## src/rtl/ex_operand_stage_pkg.sv

```systemverilog
// Shared types for the 64-bit integer pipe: data word, ALU operation
// encoding, operand-select encodings and the decode-to-execute payload.
package ex_operand_stage_pkg;

   typedef logic [63:0] u64;

   typedef enum logic [3:0] {
      ALU_ADD  = 4'd0,
      ALU_SUB  = 4'd1,
      ALU_AND  = 4'd2,
      ALU_OR   = 4'd3,
      ALU_XOR  = 4'd4,
      ALU_SLL  = 4'd5,
      ALU_SRL  = 4'd6,
      ALU_SRA  = 4'd7,
      ALU_SLT  = 4'd8,
      ALU_SLTU = 4'd9
   } ALU_CTR;

   typedef enum logic [1:0] {
      OPA_RS1  = 2'd0,
      OPA_PC   = 2'd1,
      OPA_ZERO = 2'd2
   } OPA_SEL;

   typedef enum logic [1:0] {
      OPB_RS2  = 2'd0,
      OPB_IMM  = 2'd1,
      OPB_FOUR = 2'd2
   } OPB_SEL;

   typedef struct packed {
      logic [4:0] rs1_idx;
      logic [4:0] rs2_idx;
      u64         rs1_val;
      u64         rs2_val;
      u64         pc;
      u64         imm;
      OPA_SEL     a_sel;
      OPB_SEL     b_sel;
      ALU_CTR     alu_ctrl;
      logic [4:0] rd;
      logic       wen;
   } ex_req_t;

endpackage

```

## src/rtl/ex_operand_stage_fwd_mux.sv

```systemverilog
// Combinational bypass select for one source register.
// Ports: idx/rf_val (source index and register-file data), mem_* (MEM-stage
// producer), wb_* (WB-stage producer), fwd_val (resolved source value).
// x0 always reads zero; MEM beats WB; a MEM load has no data yet and is
// never forwarded (the top stalls on it instead).
module fwd_mux
   import ex_operand_stage_pkg::*;
(
   input  logic [4:0] idx,
   input  u64         rf_val,
   input  logic       mem_valid,
   input  logic [4:0] mem_rd,
   input  u64         mem_data,
   input  logic       mem_is_load,
   input  logic       wb_valid,
   input  logic [4:0] wb_rd,
   input  u64         wb_data,
   output u64         fwd_val
);

   always_comb begin
      fwd_val = rf_val;
      if (idx == 5'd0)
         fwd_val = '0;
      else if (mem_valid && (mem_rd == idx) && !mem_is_load)
         fwd_val = mem_data;
      else if (wb_valid && (wb_rd == idx))
         fwd_val = wb_data;
   end

endmodule

```

## src/rtl/ex_operand_stage.sv

```systemverilog
// Decode-to-execute pipeline register with operand selection, MEM/WB
// forwarding and load-use stall.
// Ports: in_* (decode payload + valid/ready), mem_fwd_*/wb_fwd_* (producer
// buses), flush, out_valid/out_ready handshake to execute, and the
// registered payload data_a, data_b, ALU_ctrl, out_rd, out_wen.
module ex_operand_stage
   import ex_operand_stage_pkg::*;
(
   input  logic       clk,
   input  logic       rst_n,
   input  logic       in_valid,
   output logic       in_ready,
   input  logic [4:0] in_rs1_idx,
   input  logic [4:0] in_rs2_idx,
   input  u64         in_rs1_val,
   input  u64         in_rs2_val,
   input  u64         in_pc,
   input  u64         in_imm,
   input  OPA_SEL     in_a_sel,
   input  OPB_SEL     in_b_sel,
   input  ALU_CTR     in_alu_ctrl,
   input  logic [4:0] in_rd,
   input  logic       in_wen,
   input  logic       mem_fwd_valid,
   input  logic [4:0] mem_fwd_rd,
   input  u64         mem_fwd_data,
   input  logic       mem_fwd_is_load,
   input  logic       wb_fwd_valid,
   input  logic [4:0] wb_fwd_rd,
   input  u64         wb_fwd_data,
   input  logic       flush,
   output logic       out_valid,
   input  logic       out_ready,
   output u64         data_a,
   output u64         data_b,
   output ALU_CTR     ALU_ctrl,
   output logic [4:0] out_rd,
   output logic       out_wen
);

   ex_req_t    req;
   logic [4:0] src_idx [2];
   u64         src_rf  [2];
   u64         src_fwd [2];
   u64         opa_next;
   u64         opb_next;
   logic       rs1_used;
   logic       rs2_used;
   logic       hazard;
   logic       capture;

   assign req = '{rs1_idx: in_rs1_idx, rs2_idx: in_rs2_idx,
                  rs1_val: in_rs1_val, rs2_val: in_rs2_val,
                  pc: in_pc, imm: in_imm, a_sel: in_a_sel, b_sel: in_b_sel,
                  alu_ctrl: in_alu_ctrl, rd: in_rd, wen: in_wen};

   assign src_idx[0] = req.rs1_idx;
   assign src_idx[1] = req.rs2_idx;
   assign src_rf[0]  = req.rs1_val;
   assign src_rf[1]  = req.rs2_val;

   generate
      for (genvar gi = 0; gi < 2; gi++) begin : g_fwd
         fwd_mux u_fwd_mux (
            .idx         (src_idx[gi]),
            .rf_val      (src_rf[gi]),
            .mem_valid   (mem_fwd_valid),
            .mem_rd      (mem_fwd_rd),
            .mem_data    (mem_fwd_data),
            .mem_is_load (mem_fwd_is_load),
            .wb_valid    (wb_fwd_valid),
            .wb_rd       (wb_fwd_rd),
            .wb_data     (wb_fwd_data),
            .fwd_val     (src_fwd[gi])
         );
      end
   endgenerate

   // Only a source that actually reaches the ALU can cause a load-use stall.
   assign rs1_used = (req.a_sel == OPA_RS1);
   assign rs2_used = (req.b_sel == OPB_RS2);
   assign hazard   = mem_fwd_valid && mem_fwd_is_load && (mem_fwd_rd != 5'd0) &&
                     ((rs1_used && (mem_fwd_rd == req.rs1_idx)) ||
                      (rs2_used && (mem_fwd_rd == req.rs2_idx)));

   assign in_ready = (!out_valid || out_ready) && !hazard && !flush;
   assign capture  = in_valid && in_ready;

   always_comb begin
      opa_next = '0;
      case (req.a_sel)
         OPA_RS1: opa_next = src_fwd[0];
         OPA_PC:  opa_next = req.pc;
         default: opa_next = '0;
      endcase
   end

   always_comb begin
      opb_next = '0;
      case (req.b_sel)
         OPB_RS2:  opb_next = src_fwd[1];
         OPB_IMM:  opb_next = req.imm;
         OPB_FOUR: opb_next = 64'd4;
         default:  opb_next = '0;
      endcase
   end

   // flush is folded into in_ready, so capture is already blocked on flush.
   always_ff @(posedge clk or negedge rst_n) begin
      if (!rst_n) begin
         out_valid <= 1'b0;
         data_a    <= '0;
         data_b    <= '0;
         ALU_ctrl  <= ALU_ADD;
         out_rd    <= 5'd0;
         out_wen   <= 1'b0;
      end else begin
         if (flush) begin
            out_valid <= 1'b0;
         end else if (capture) begin
            out_valid <= 1'b1;
            data_a    <= opa_next;
            data_b    <= opb_next;
            ALU_ctrl  <= req.alu_ctrl;
            out_rd    <= req.rd;
            out_wen   <= req.wen;
         end else if (out_valid && out_ready) begin
            out_valid <= 1'b0;
         end
      end
   end

endmodule

```

## config.mk

```make
export PLATFORM = asap7
export DESIGN_NAME = ex_operand_stage
export DESIGN_NICKNAME = d
export VERILOG_FILES = /design/src/rtl/ex_operand_stage_pkg.sv /design/src/rtl/ex_operand_stage_fwd_mux.sv /design/src/rtl/ex_operand_stage.sv
export SDC_FILE = /design/constraint.sdc
export NUM_CORES = 1
export LEC_CHECK = 0
export BUFFER_PORTS_ARGS = -buffer_cell BUFx2_ASAP7_75t_R
export CELL_PAD_IN_SITES_DETAIL_PLACEMENT = 0
export CELL_PAD_IN_SITES_GLOBAL_PLACEMENT = 1
export CORE_MARGIN = 1
export CORE_UTILIZATION = 42
export CORNER = BC
export DETAILED_ROUTE_END_ITERATION = 12
export PLACE_DENSITY_LB_ADDON = 0.1
export SYNTH_ARGS = -nofsm -noshare
export SYNTH_HDL_FRONTEND = slang
export SYNTH_HIERARCHICAL = 1
export SYNTH_MINIMUM_KEEP_SIZE = 0
export SYNTH_SLANG_ARGS = --single-unit
```

## constraint.sdc

```tcl
# times in ps, capacitances in fF
create_clock -name clk -period 410 [get_ports clk]
set_input_delay 20.5 -clock clk [delete_from_list [all_inputs] [get_ports clk]]
set_output_delay 20.5 -clock clk [all_outputs]
set_load 5 [all_outputs]
```

==> results of run 1 <==
==> path summary, 6_finish.rpt <==
check                                       start  depth (start not counted)                      to
min in group asynchronous                   rst_n                          4  data_b[58]$_DFFE_PN0P_
setup reg to reg            out_valid$_DFFE_PN0P_                          6  data_b[44]$_DFFE_PN0P_
max in group asynchronous                   rst_n                          5  data_b[25]$_DFFE_PN0P_
setup / recovery            out_valid$_DFFE_PN0P_                          6  data_b[44]$_DFFE_PN0P_
hold / removal                          in_pc[57]                          5  data_a[57]$_DFFE_PN0P_
hold reg to reg            data_a[24]$_DFFE_PN0P_                          1  data_a[24]$_DFFE_PN0P_
==> flip-flops by register name, summed over array words and instances (netlist names) <==
name	count
data_a	64
data_b	64
out_rd	5
out_wen	1
ALU_ctrl	4
out_valid	1
==> per-layer routing <==
metal | track usage | vias up | part of all wire
M3 | 0.300 | 2048 | 0.44
M1 | - | 6835 | -
M6 | 0 | 2 | 0
M4 | 0.0832 | 404 | 0.17
M5 | 0.0652 | 4 | 0.067
M2 | 0.356 | 10200 | 0.32
M7 | 0.00136 | - | 0.00080
==> logic make-up after synthesis <==
| family | share of synthesized area |
|---|---|
| compound gates | 0.408 |
| simple gates | 0.189 |
| buf+inv | 0.114 |
| flops | 0.276 |
| xor+xnor | 0.0128 |
| other cells | 0.000229 |
==> area by class of cell <==
type	count	area, sq um	share of cell area
Multi-Input combinational cell	1102	117	0.476
Sequential cell	139	52.7	0.215
Timing Repair Buffer	676	50.7	0.207
Inverter	162	7.13	0.0291
Clock buffer	23	6.49	0.0265
Tie cell	139	6.08	0.0248
Tap cell	156	4.55	0.0186
Clock inverter	8	0.671	0.00274
==> power by group <==
part / total [W] / internal [W] / switching [W]
clock network: 0.000723 / 0.000463 / 0.000260
logic: 0.000850 / 0.000398 / 0.000451
registers: 0.000554 / 0.000507 / 0.0000467
total: 0.00213 / 0.00137 / 0.000758
==> per-stage QoR <==
step	hold WS (ps)	instance area (sq um)	utilization
floorplan	3.60	197	-
global placement	38.5	232	0.518
detailed placement	39.0	232	0.518
CTS	0.0283	244	0.545
global route	0.0897	245	0.547
finish	2.78	245	0.547
==> worst reg2reg max path: stages (launching register included) <==
cell and delay, ps:
DFFASRHQNx1 44, NOR2x1 15, NOR2x1 12, AND2x2 41, OAI21x1 26, BUFx3 35
AO21x2 110
==> what timing repair did <==
action / CTS / global route
resized for setup: 0 / 0
hold buffers: 69 / 4
hold endpoints to repair: 88 / 4
==> synthesized netlist by cell type, types with 3 or more instances <==
cell	n	area (sq um)
OA211x2	270	31.5
AND2x2	257	22.5
AO21x1	175	15.3
INVx1	161	7.04
DFFASRHQNx1	139	52.7
NAND2x1	134	11.7
AO221x1	128	18.7
BUFx2	127	9.26
AOI21x1	67	7.81
BUFx3	28	2.45
AO21x2	24	2.45
BUFx4f	14	1.63
BUFx6f	9	1.31
XNOR2x2	6	0.962
XOR2x2	6	0.962
OA21x2	4	0.408
OA222x2	4	0.700
OR5x1	4	0.467
NAND3x1	3	0.481
NOR2x1	3	0.262
==> results.json, run 1 <==
{
  "run_status": "complete, no violations",
  "synthFlopType": "DFFASRHQNx1",
  "vias": 19500,
  "vias_per_cell": 8.12,
  "rows": 78,
  "yosysWarnings": 34,
  "track_usage": 0.163,
  "fin_cells": 2405,
  "ys_ff_latch": 139,
  "drtIter0Drc": 590,
  "cts.sinks": 139,
  "report.final.setup_viol": 0,
  "cp_cell_sequence": "NOR2x1, NOR2x1, AND2x2, OAI21x1, BUFx3, AO21x2",
  "min_period_ps": 289,
  "antenna_left": 0,
  "grt-ovfl-total": 0,
  "cp_slowest_cell": "AO21x2",
  "finalCritPeriodShare": 0.705,
  "crit_required_ps": 464,
  "clockBufferDepth": 2,
  "io_buffers": 565,
  "fin_nets": 2663,
  "rrSetupSlack_ps": 121,
  "slew_headroom": 0.120,
  "worst_slack_ps": 121,
  "clk_latency_ps": 61,
  "m2Wirelength_microns": 2410,
  "critPathKind": "flop to flop",
  "path_buf_inv": 1,
  "p_leak_nw": 134,
  "max_freq_ghz": 3.46,
  "ir_drop_mv": 5.15,
  "path_common_cell": "NOR2x1",
  "cts_buffers": 17,
  "maxCapViolCount": 0,
  "syn_inst": 1582,
  "grt_max_degree": 141,
  "async_flop_share": 1.00,
  "die_x_microns": 23.3,
  "drv_slew": 0,
  "path_delay_family": "simple AND/OR/NAND/NOR gates",
  "htreeDepth": 4,
  "clkSlewWorstSetupHoldPaths_ps": 10,
  "crit_path_end_kind": "flop",
  "syn_area_sq_um": 191,
  "layout_commonest_cell": "BUFx2",
  "syn_area_per_cell_sq_um": 0.121,
  "clock_skew_ps": 4.46,
  "wl_microns": 7520,
  "dieArea_sq_um": 544,
  "cp_max_fo": 61,
  "powerDensity_nw_per_um2": 8680,
  "die_h_microns": 23.3,
  "critical_path.startpoint_type": "flop",
  "core-area_sq_um": 448,
  "hp-class": "input port to flop",
  "tns_ps": 0,
  "postCtsSetupBuffers": 0,
  "root_buffer": "BUFx8",
  "drc": 0,
  "crit_arrival_ps": 343,
  "dp_hpwl_microns": 5190,
  "pre_cts_ws_ps": 106,
  "wl_m3_microns": 3290,
  "yosysSeqAreaShare": 0.276,
  "rsz0062_at_grt": "false",
  "fillers": 2603,
  "grt_pass1_wl_microns": 10700,
  "m4WireLength_microns": 1300,
  "placed_cells": 2300,
  "area_delta_synth_final_pct": 28.2,
  "ys_types": 33,
  "ioPinCount": 566,
  "drive_gt1_frac": 0.570,
  "gp_congestion": 0.598,
  "start_util": 0.426,
  "worst_pin_slew_ps": 282,
  "cp_slowest_stage_delay_ps": 46,
  "post_drt_wl_per_cell_microns": 3.13,
  "cts_tree": "built",
  "diodes": 0,
  "hold_viol": 0,
  "grt_pass1_vias": 17800,
  "final_cell_mix": "BUFx2, OA211x2, AND2x2",
  "drtPass1Iterations": 5,
  "total_power_w": 0.00213
}
Power figures use the tool's default switching activity.
==> inputs of run 2 (changes only) <==
CORE_UTILIZATION = 39   (was 42)
clock period = 300 ps   (was 410 ps; I/O delays follow)
==> run 2 against run 1 <==
Net effect:
- critical path depth increased by 5
- die area increased by 7.0%
- total power increased by 38%
- clock power increased by 38%
- register-to-register slack got worse by 77 ps
- cell count increased by 1.4%
- combinational power increased by 39%
- critical path type is now input port to flop
- critical endpoint is now data_a[40]$_DFFE_PN0P_
- largest power group unchanged
==> results.json, run 2 (synthesis gave the netlist of run 1 again) <==
{
  "fillers": 2814,
  "max_freq_ghz": 3.68,
  "dp_hpwl_microns": 5430,
  "cp_max_fo": 64,
  "core-area_sq_um": 483,
  "rows": 81,
  "run_status": "complete, no violations",
  "report.final.setup_viol": 0,
  "drtIter0Drc": 587,
  "tns_ps": 0,
  "grt_pass1_vias": 17300,
  "slew_headroom": 0.329,
  "cts-resized-gates": 0,
  "clock_skew_ps": 5.00,
  "clkSlewWorstSetupHoldPaths_ps": 11,
  "min_period_ps": 272,
  "cp_slowest_stage_delay_ps": 42,
  "root_buffer": "BUFx8",
  "area_delta_synth_final_pct": 30.0,
  "ir_drop_mv": 12.1,
  "grt_pass1_wl_microns": 10800,
  "grt_max_degree": 109,
  "cts.sinks": 139,
  "worst_pin_slew_ps": 215,
  "wl_microns": 7620,
  "worst_slack_ps": 28.4,
  "htreeDepth": 4,
  "clockBufferDepth": 2,
  "track_usage": 0.152,
  "fin_nets": 2689,
  "io_buffers": 565,
  "drive_gt1_frac": 0.576,
  "ioPinCount": 566,
  "drc": 0,
  "final_cell_mix": "BUFx2, OA211x2, AND2x2",
  "grt-ovfl-total": 0,
  "share_comb_of_total_power": 0.401,
  "layout_commonest_cell": "BUFx2",
  "p_clk_frac": 0.341,
  "antenna_left": 0,
  "clk_latency_ps": 60,
  "path_delay_family": "compound AO/OA/AOI/OAI gates",
  "swShare": 0.360,
  "p_seq_frac": 0.258,
  "crit_required_ps": 340,
  "drtPass1Iterations": 5,
  "multi_input_area_sq_um": 117,
  "cp_slowest_cell": "AO221x1",
  "critPathKind": "input port to flop",
  "p_switching_w": 0.00106,
  "top_regs": "data_a: 64 flops, data_b: 64 flops, out_rd: 5 flops",
  "post_drt_wl_per_cell_microns": 3.12,
  "p_leak_nw": 137,
  "path_buf_inv": 2,
  "rsz0062_at_grt": "false",
  "hold_viol": 0,
  "cp_cell_sequence": "BUFx2, XOR2x2, AOI221x1, NAND3x1, BUFx6f, AO221x1, OA211x2, NAND2x1, AO21x1, OA211x2, AOI21x1",
  "drv_slew": 0,
  "cts_tree": "built",
  "maxCapViolCount": 0,
  "die_h_microns": 24.1,
  "vias_per_cell": 8.02,
  "path_common_cell": "OA211x2",
  "dieArea_sq_um": 582,
  "start_util": 0.395,
  "critical_path.startpoint_type": "input port",
  "crit_arrival_ps": 311,
  "p_int_w": 0.00188,
  "powerDensity_nw_per_um2": 11800,
  "register_area_sq_um": 52.7,
  "diodes": 0,
  "finalCritPeriodShare": 0.905,
  "vias": 19500,
  "pre_cts_ws_ps": 13.1,
  "die_x_microns": 24.1,
  "cts_buffers": 17,
  "gp_congestion": 0.600,
  "hp-class": "input port to flop",
  "crit_path_end_kind": "flop"
}
-- run 2: cell types whose count changed in the layout (fill, tap and decap cells not counted) --
cell	delta
BUFx2	+19
BUFx6f	+7
BUFx24	+2
BUFx3	-2
INVx5	+2
BUFx16f	-1
CKINVDCx5p33	+1
INVx3	-1
-- run 2: final cells by class --
| cell class | instances | share of cell area |
|---|---|---|
| well taps | 162 | 0.0190 |
| multi-input cells | 1102 | 0.470 |
| tie cells | 139 | 0.0245 |
| flip-flops and latches | 139 | 0.212 |
| clock buffers | 22 | 0.0258 |
| inverters | 162 | 0.0287 |
| clock inverters | 10 | 0.00452 |
| repair buffers | 702 | 0.216 |
-- run 2: power by group through the flow --
stage / combinational, W / sequential, W / clock (W)
final: 0.00118 / 0.000756 / 0.00100
after CTS: 0.00118 / 0.000756 / 0.00101
after floorplan: 0.000781 / 0.000758 / 0
after detailed placement: 0.00114 / 0.000766 / 0
after global routing: 0.00122 / 0.000761 / 0.00103
after global placement: 0.00114 / 0.000766 / 0
-- run 2: per-stage QoR --
stage | hold slack (ps) | total power (W) | util | instance area, sq um | instances
after CTS | 0.466 | 0.00294 | 0.514 | 248 | 2438
after global placement | 28.7 | 0.00191 | 0.484 | 234 | 2313
final | 4.31 | 0.00293 | 0.514 | 248 | 2438
after global routing | 0.630 | 0.00301 | 0.514 | 248 | 2438
after detailed placement | 28.6 | 0.00191 | 0.484 | 234 | 2313
after floorplan | -1.90 | 0.00154 | - | 197 | 1720
-- run 2: worst reg2reg max path, stage by stage (launching register included) --
cell	delay, ps
DFFASRHQNx1	44
NOR2x1	16
NOR2x1	12
AND2x2	39
OAI21x1	33
BUFx24	30
AOI21x1	68
-- run 2: path summary, 6_finish.rpt --
path,startpoint,end,slack (ps),depth (start not counted)
setup / recovery,in_rs1_idx[1],data_a[40]$_DFFE_PN0P_,28,11
hold / removal,in_valid,out_valid$_DFFE_PN0P_,4,5
setup reg to reg,out_valid$_DFFE_PN0P_,data_a[8]$_DFFE_PN0P_,44,6
hold reg to reg,data_a[27]$_DFFE_PN0P_,data_a[27]$_DFFE_PN0P_,39,1
max in group asynchronous,rst_n,data_b[4]$_DFFE_PN0P_,232,5
min in group asynchronous,rst_n,ALU_ctrl[1]$_DFFE_PN0P_,11,5
-- run 2: routing by layer --
| layer | vias to the layer above | wire length [microns] | track usage |
|---|---|---|---|
| M1 | 6888 | - | - |
| M2 | 10400 | 2560 | 0.333 |
| M6 | 0 | 4 | 0 |
| M7 | - | 0 | 0 |
| M3 | 1892 | 3400 | 0.285 |
| M5 | 4 | 510 | 0.0637 |
| M4 | 373 | 1140 | 0.0690 |
-- run 2: what timing repair did --
| item | 4_1_cts | 5_1_grt |
|---|---|---|
| setup buffers | 0 | 0 |
| hold buffers | 93 | 0 |
| hold endpoints to repair | 112 | 0 |
==> inputs of run 3 (changes only) <==
CORE_MARGIN = 2   (was 1)
GPL_TIMING_DRIVEN = 0   (was default)
==> run 3 against run 2 <==
Net effect:
- die area up 17%
- count of clock-buffer cells in the layout up 4
- sequential share of layout area down 0.84 points
- sequential power about the same
- clock skew up 4.7 ps
- first-iteration DRC count down 11%
- wire length up 9.3%
- cell count up 6.2%
- register-to-register slack better by 38 ps
- total power about the same
- hold slack worse by 3.3 ps
- critical endpoint is now in_ready
- largest cell class unchanged
- largest power group unchanged
==> results.json, run 3 (synthesis gave the netlist of run 1 again) <==
{
  "clk_latency_ps": 64,
  "dp_hpwl_microns": 6710,
  "drc": 0,
  "total_power_w": 0.00293,
  "grt_pass1_vias": 18100,
  "grt_pass1_wl_microns": 11500,
  "hp-class": "input port to flop",
  "multi_input_area_sq_um": 117,
  "p_leak_nw": 146,
  "dieArea_sq_um": 683,
  "holdBufCountCts": 95,
  "hold_viol": 0,
  "crit_arrival_ps": 225,
  "slew_headroom": 0.569,
  "die_h_microns": 26.1,
  "clkSlewWorstSetupHoldPaths_ps": 11,
  "gp_congestion": 0.618,
  "cts_buffers": 17,
  "io_buffers": 564,
  "report.final.setup_viol": 0,
  "top_regs": "data_a: 64 flops, data_b: 64 flops, out_rd: 5 flops",
  "powerDensity_nw_per_um2": 11300,
  "area_delta_synth_final_pct": 35.4,
  "drtIter0Drc": 523,
  "cp_cell_sequence": "BUFx2, XOR2x2, OR4x1, OR4x1, OA21x2, BUFx6f, BUFx3, OA21x2, BUFx2",
  "worst_slack_ps": 60.0,
  "antenna_left": 0,
  "fin_nets": 2842,
  "drv_slew": 0,
  "register_area_sq_um": 52.7,
  "m4WireLength_microns": 1270,
  "run_status": "complete, no violations",
  "die_x_microns": 26.1,
  "htreeDepth": 4,
  "drive_gt1_frac": 0.601,
  "hold_ws_ps": 1.05,
  "grt_max_degree": 55,
  "postCtsSetupBuffers": 0,
  "drtPass1Iterations": 5,
  "wl_microns": 8320,
  "pre_cts_ws_ps": 15.4,
  "start_util": 0.396,
  "root_buffer": "BUFx8",
  "core-area_sq_um": 482,
  "worst_pin_slew_ps": 138,
  "cts.sinks": 139,
  "startpoint": "mem_fwd_rd[0]",
  "rsz0062_at_grt": "false",
  "critPathKind": "input port to output port",
  "m2Wirelength_microns": 2770,
  "grt-ovfl-total": 0,
  "wl_m3_microns": 3480,
  "min_period_ps": 240,
  "ir_drop_mv": 9.35,
  "reg2reg_from": "out_valid$_DFFE_PN0P_",
  "cts_tree": "built",
  "tns_ps": 0,
  "cp_slowest_cell": "OR4x1",
  "critical_path.startpoint_type": "input port",
  "rows": 81,
  "post_drt_wl_per_cell_microns": 3.21,
  "maxCapViolCount": 0,
  "track_usage": 0.141,
  "finalCritPeriodShare": 0.800,
  "final_cell_mix": "BUFx2, OA211x2, AND2x2",
  "min_from": "in_pc[7]",
  "cp_max_fo": 10,
  "cts-resized-gates": 0,
  "placed_cells": 2448,
  "cp_slowest_stage_delay_ps": 28,
  "diodes": 0,
  "layout_commonest_cell": "BUFx2",
  "clock_skew_ps": 9.68,
  "max_freq_ghz": 4.17,
  "ioPinCount": 566,
  "vias_per_cell": 7.78,
  "crit_required_ps": 285,
  "fin_cells": 2589,
  "vias": 20200,
  "clockBufferDepth": 2,
  "fillers": 2910,
  "crit_path_end_kind": "output port"
}
==> run 3: cell count changes in the layout (fill, tap and decap cells not counted), sizes merged <==
| cell | before | now |
|---|---|---|
| INV | 171 | 166 |
| BUF | 724 | 881 |
| CKINVDC | 1 | 0 |
==> run 3: worst paths after layout <==
kind / endpoint / depth (start not counted) / slack (ps)
max: in_ready / 9 / 60
min: data_a[7]$_DFFE_PN0P_ / 6 / 1
max reg2reg: data_a[38]$_DFFE_PN0P_ / 7 / 82
min reg2reg: data_a[18]$_DFFE_PN0P_ / 1 / 39
max in group asynchronous: data_a[42]$_DFFE_PN0P_ / 5 / 241
min in group asynchronous: data_a[27]$_DFFE_PN0P_ / 5 / 6
==> run 3: per-layer routing <==
layer  share of wire  vias to the layer above  global-route usage
M3              0.42                     1902               0.253
M5             0.097                        2              0.0811
M7                 0                        -                   0
M1                 -                     7192                   -
M6                 0                        0                   0
M2              0.33                    10700               0.293
M4              0.15                      406              0.0720
==> run 3: layout make-up <==
class | count | area share
multi-input cells | 1102 | 0.451
flip-flops and latches | 139 | 0.204
repair buffers | 677 | 0.193
plain buffers | 178 | 0.0567
inverters | 162 | 0.0275
clock buffers | 26 | 0.0257
tie cells | 139 | 0.0235
well taps | 162 | 0.0183
clock inverters | 4 | 0.00135
==> run 3: through the flow <==
stage	cell area [sq um]	utilization
after floorplan	197	-
after global placement	243	0.504
after detailed placement	244	0.505
after CTS	257	0.534
after global routing	259	0.537
final	259	0.537
==> run 3: power by group <==
group	total, W	internal [W]	switching, W	leakage, nW
clock	0.000975	0.000638	0.000336	6.80
combinational	0.00120	0.000568	0.000634	124
sequential	0.000756	0.000693	0.0000623	15.9
==> run 3: critical path, delay by kind of cell <==
family | cells | cell delay, ps
compound gates | 2 | 40
buf+inv | 4 | 85
simple gates | 2 | 50
xor+xnor | 1 | 25
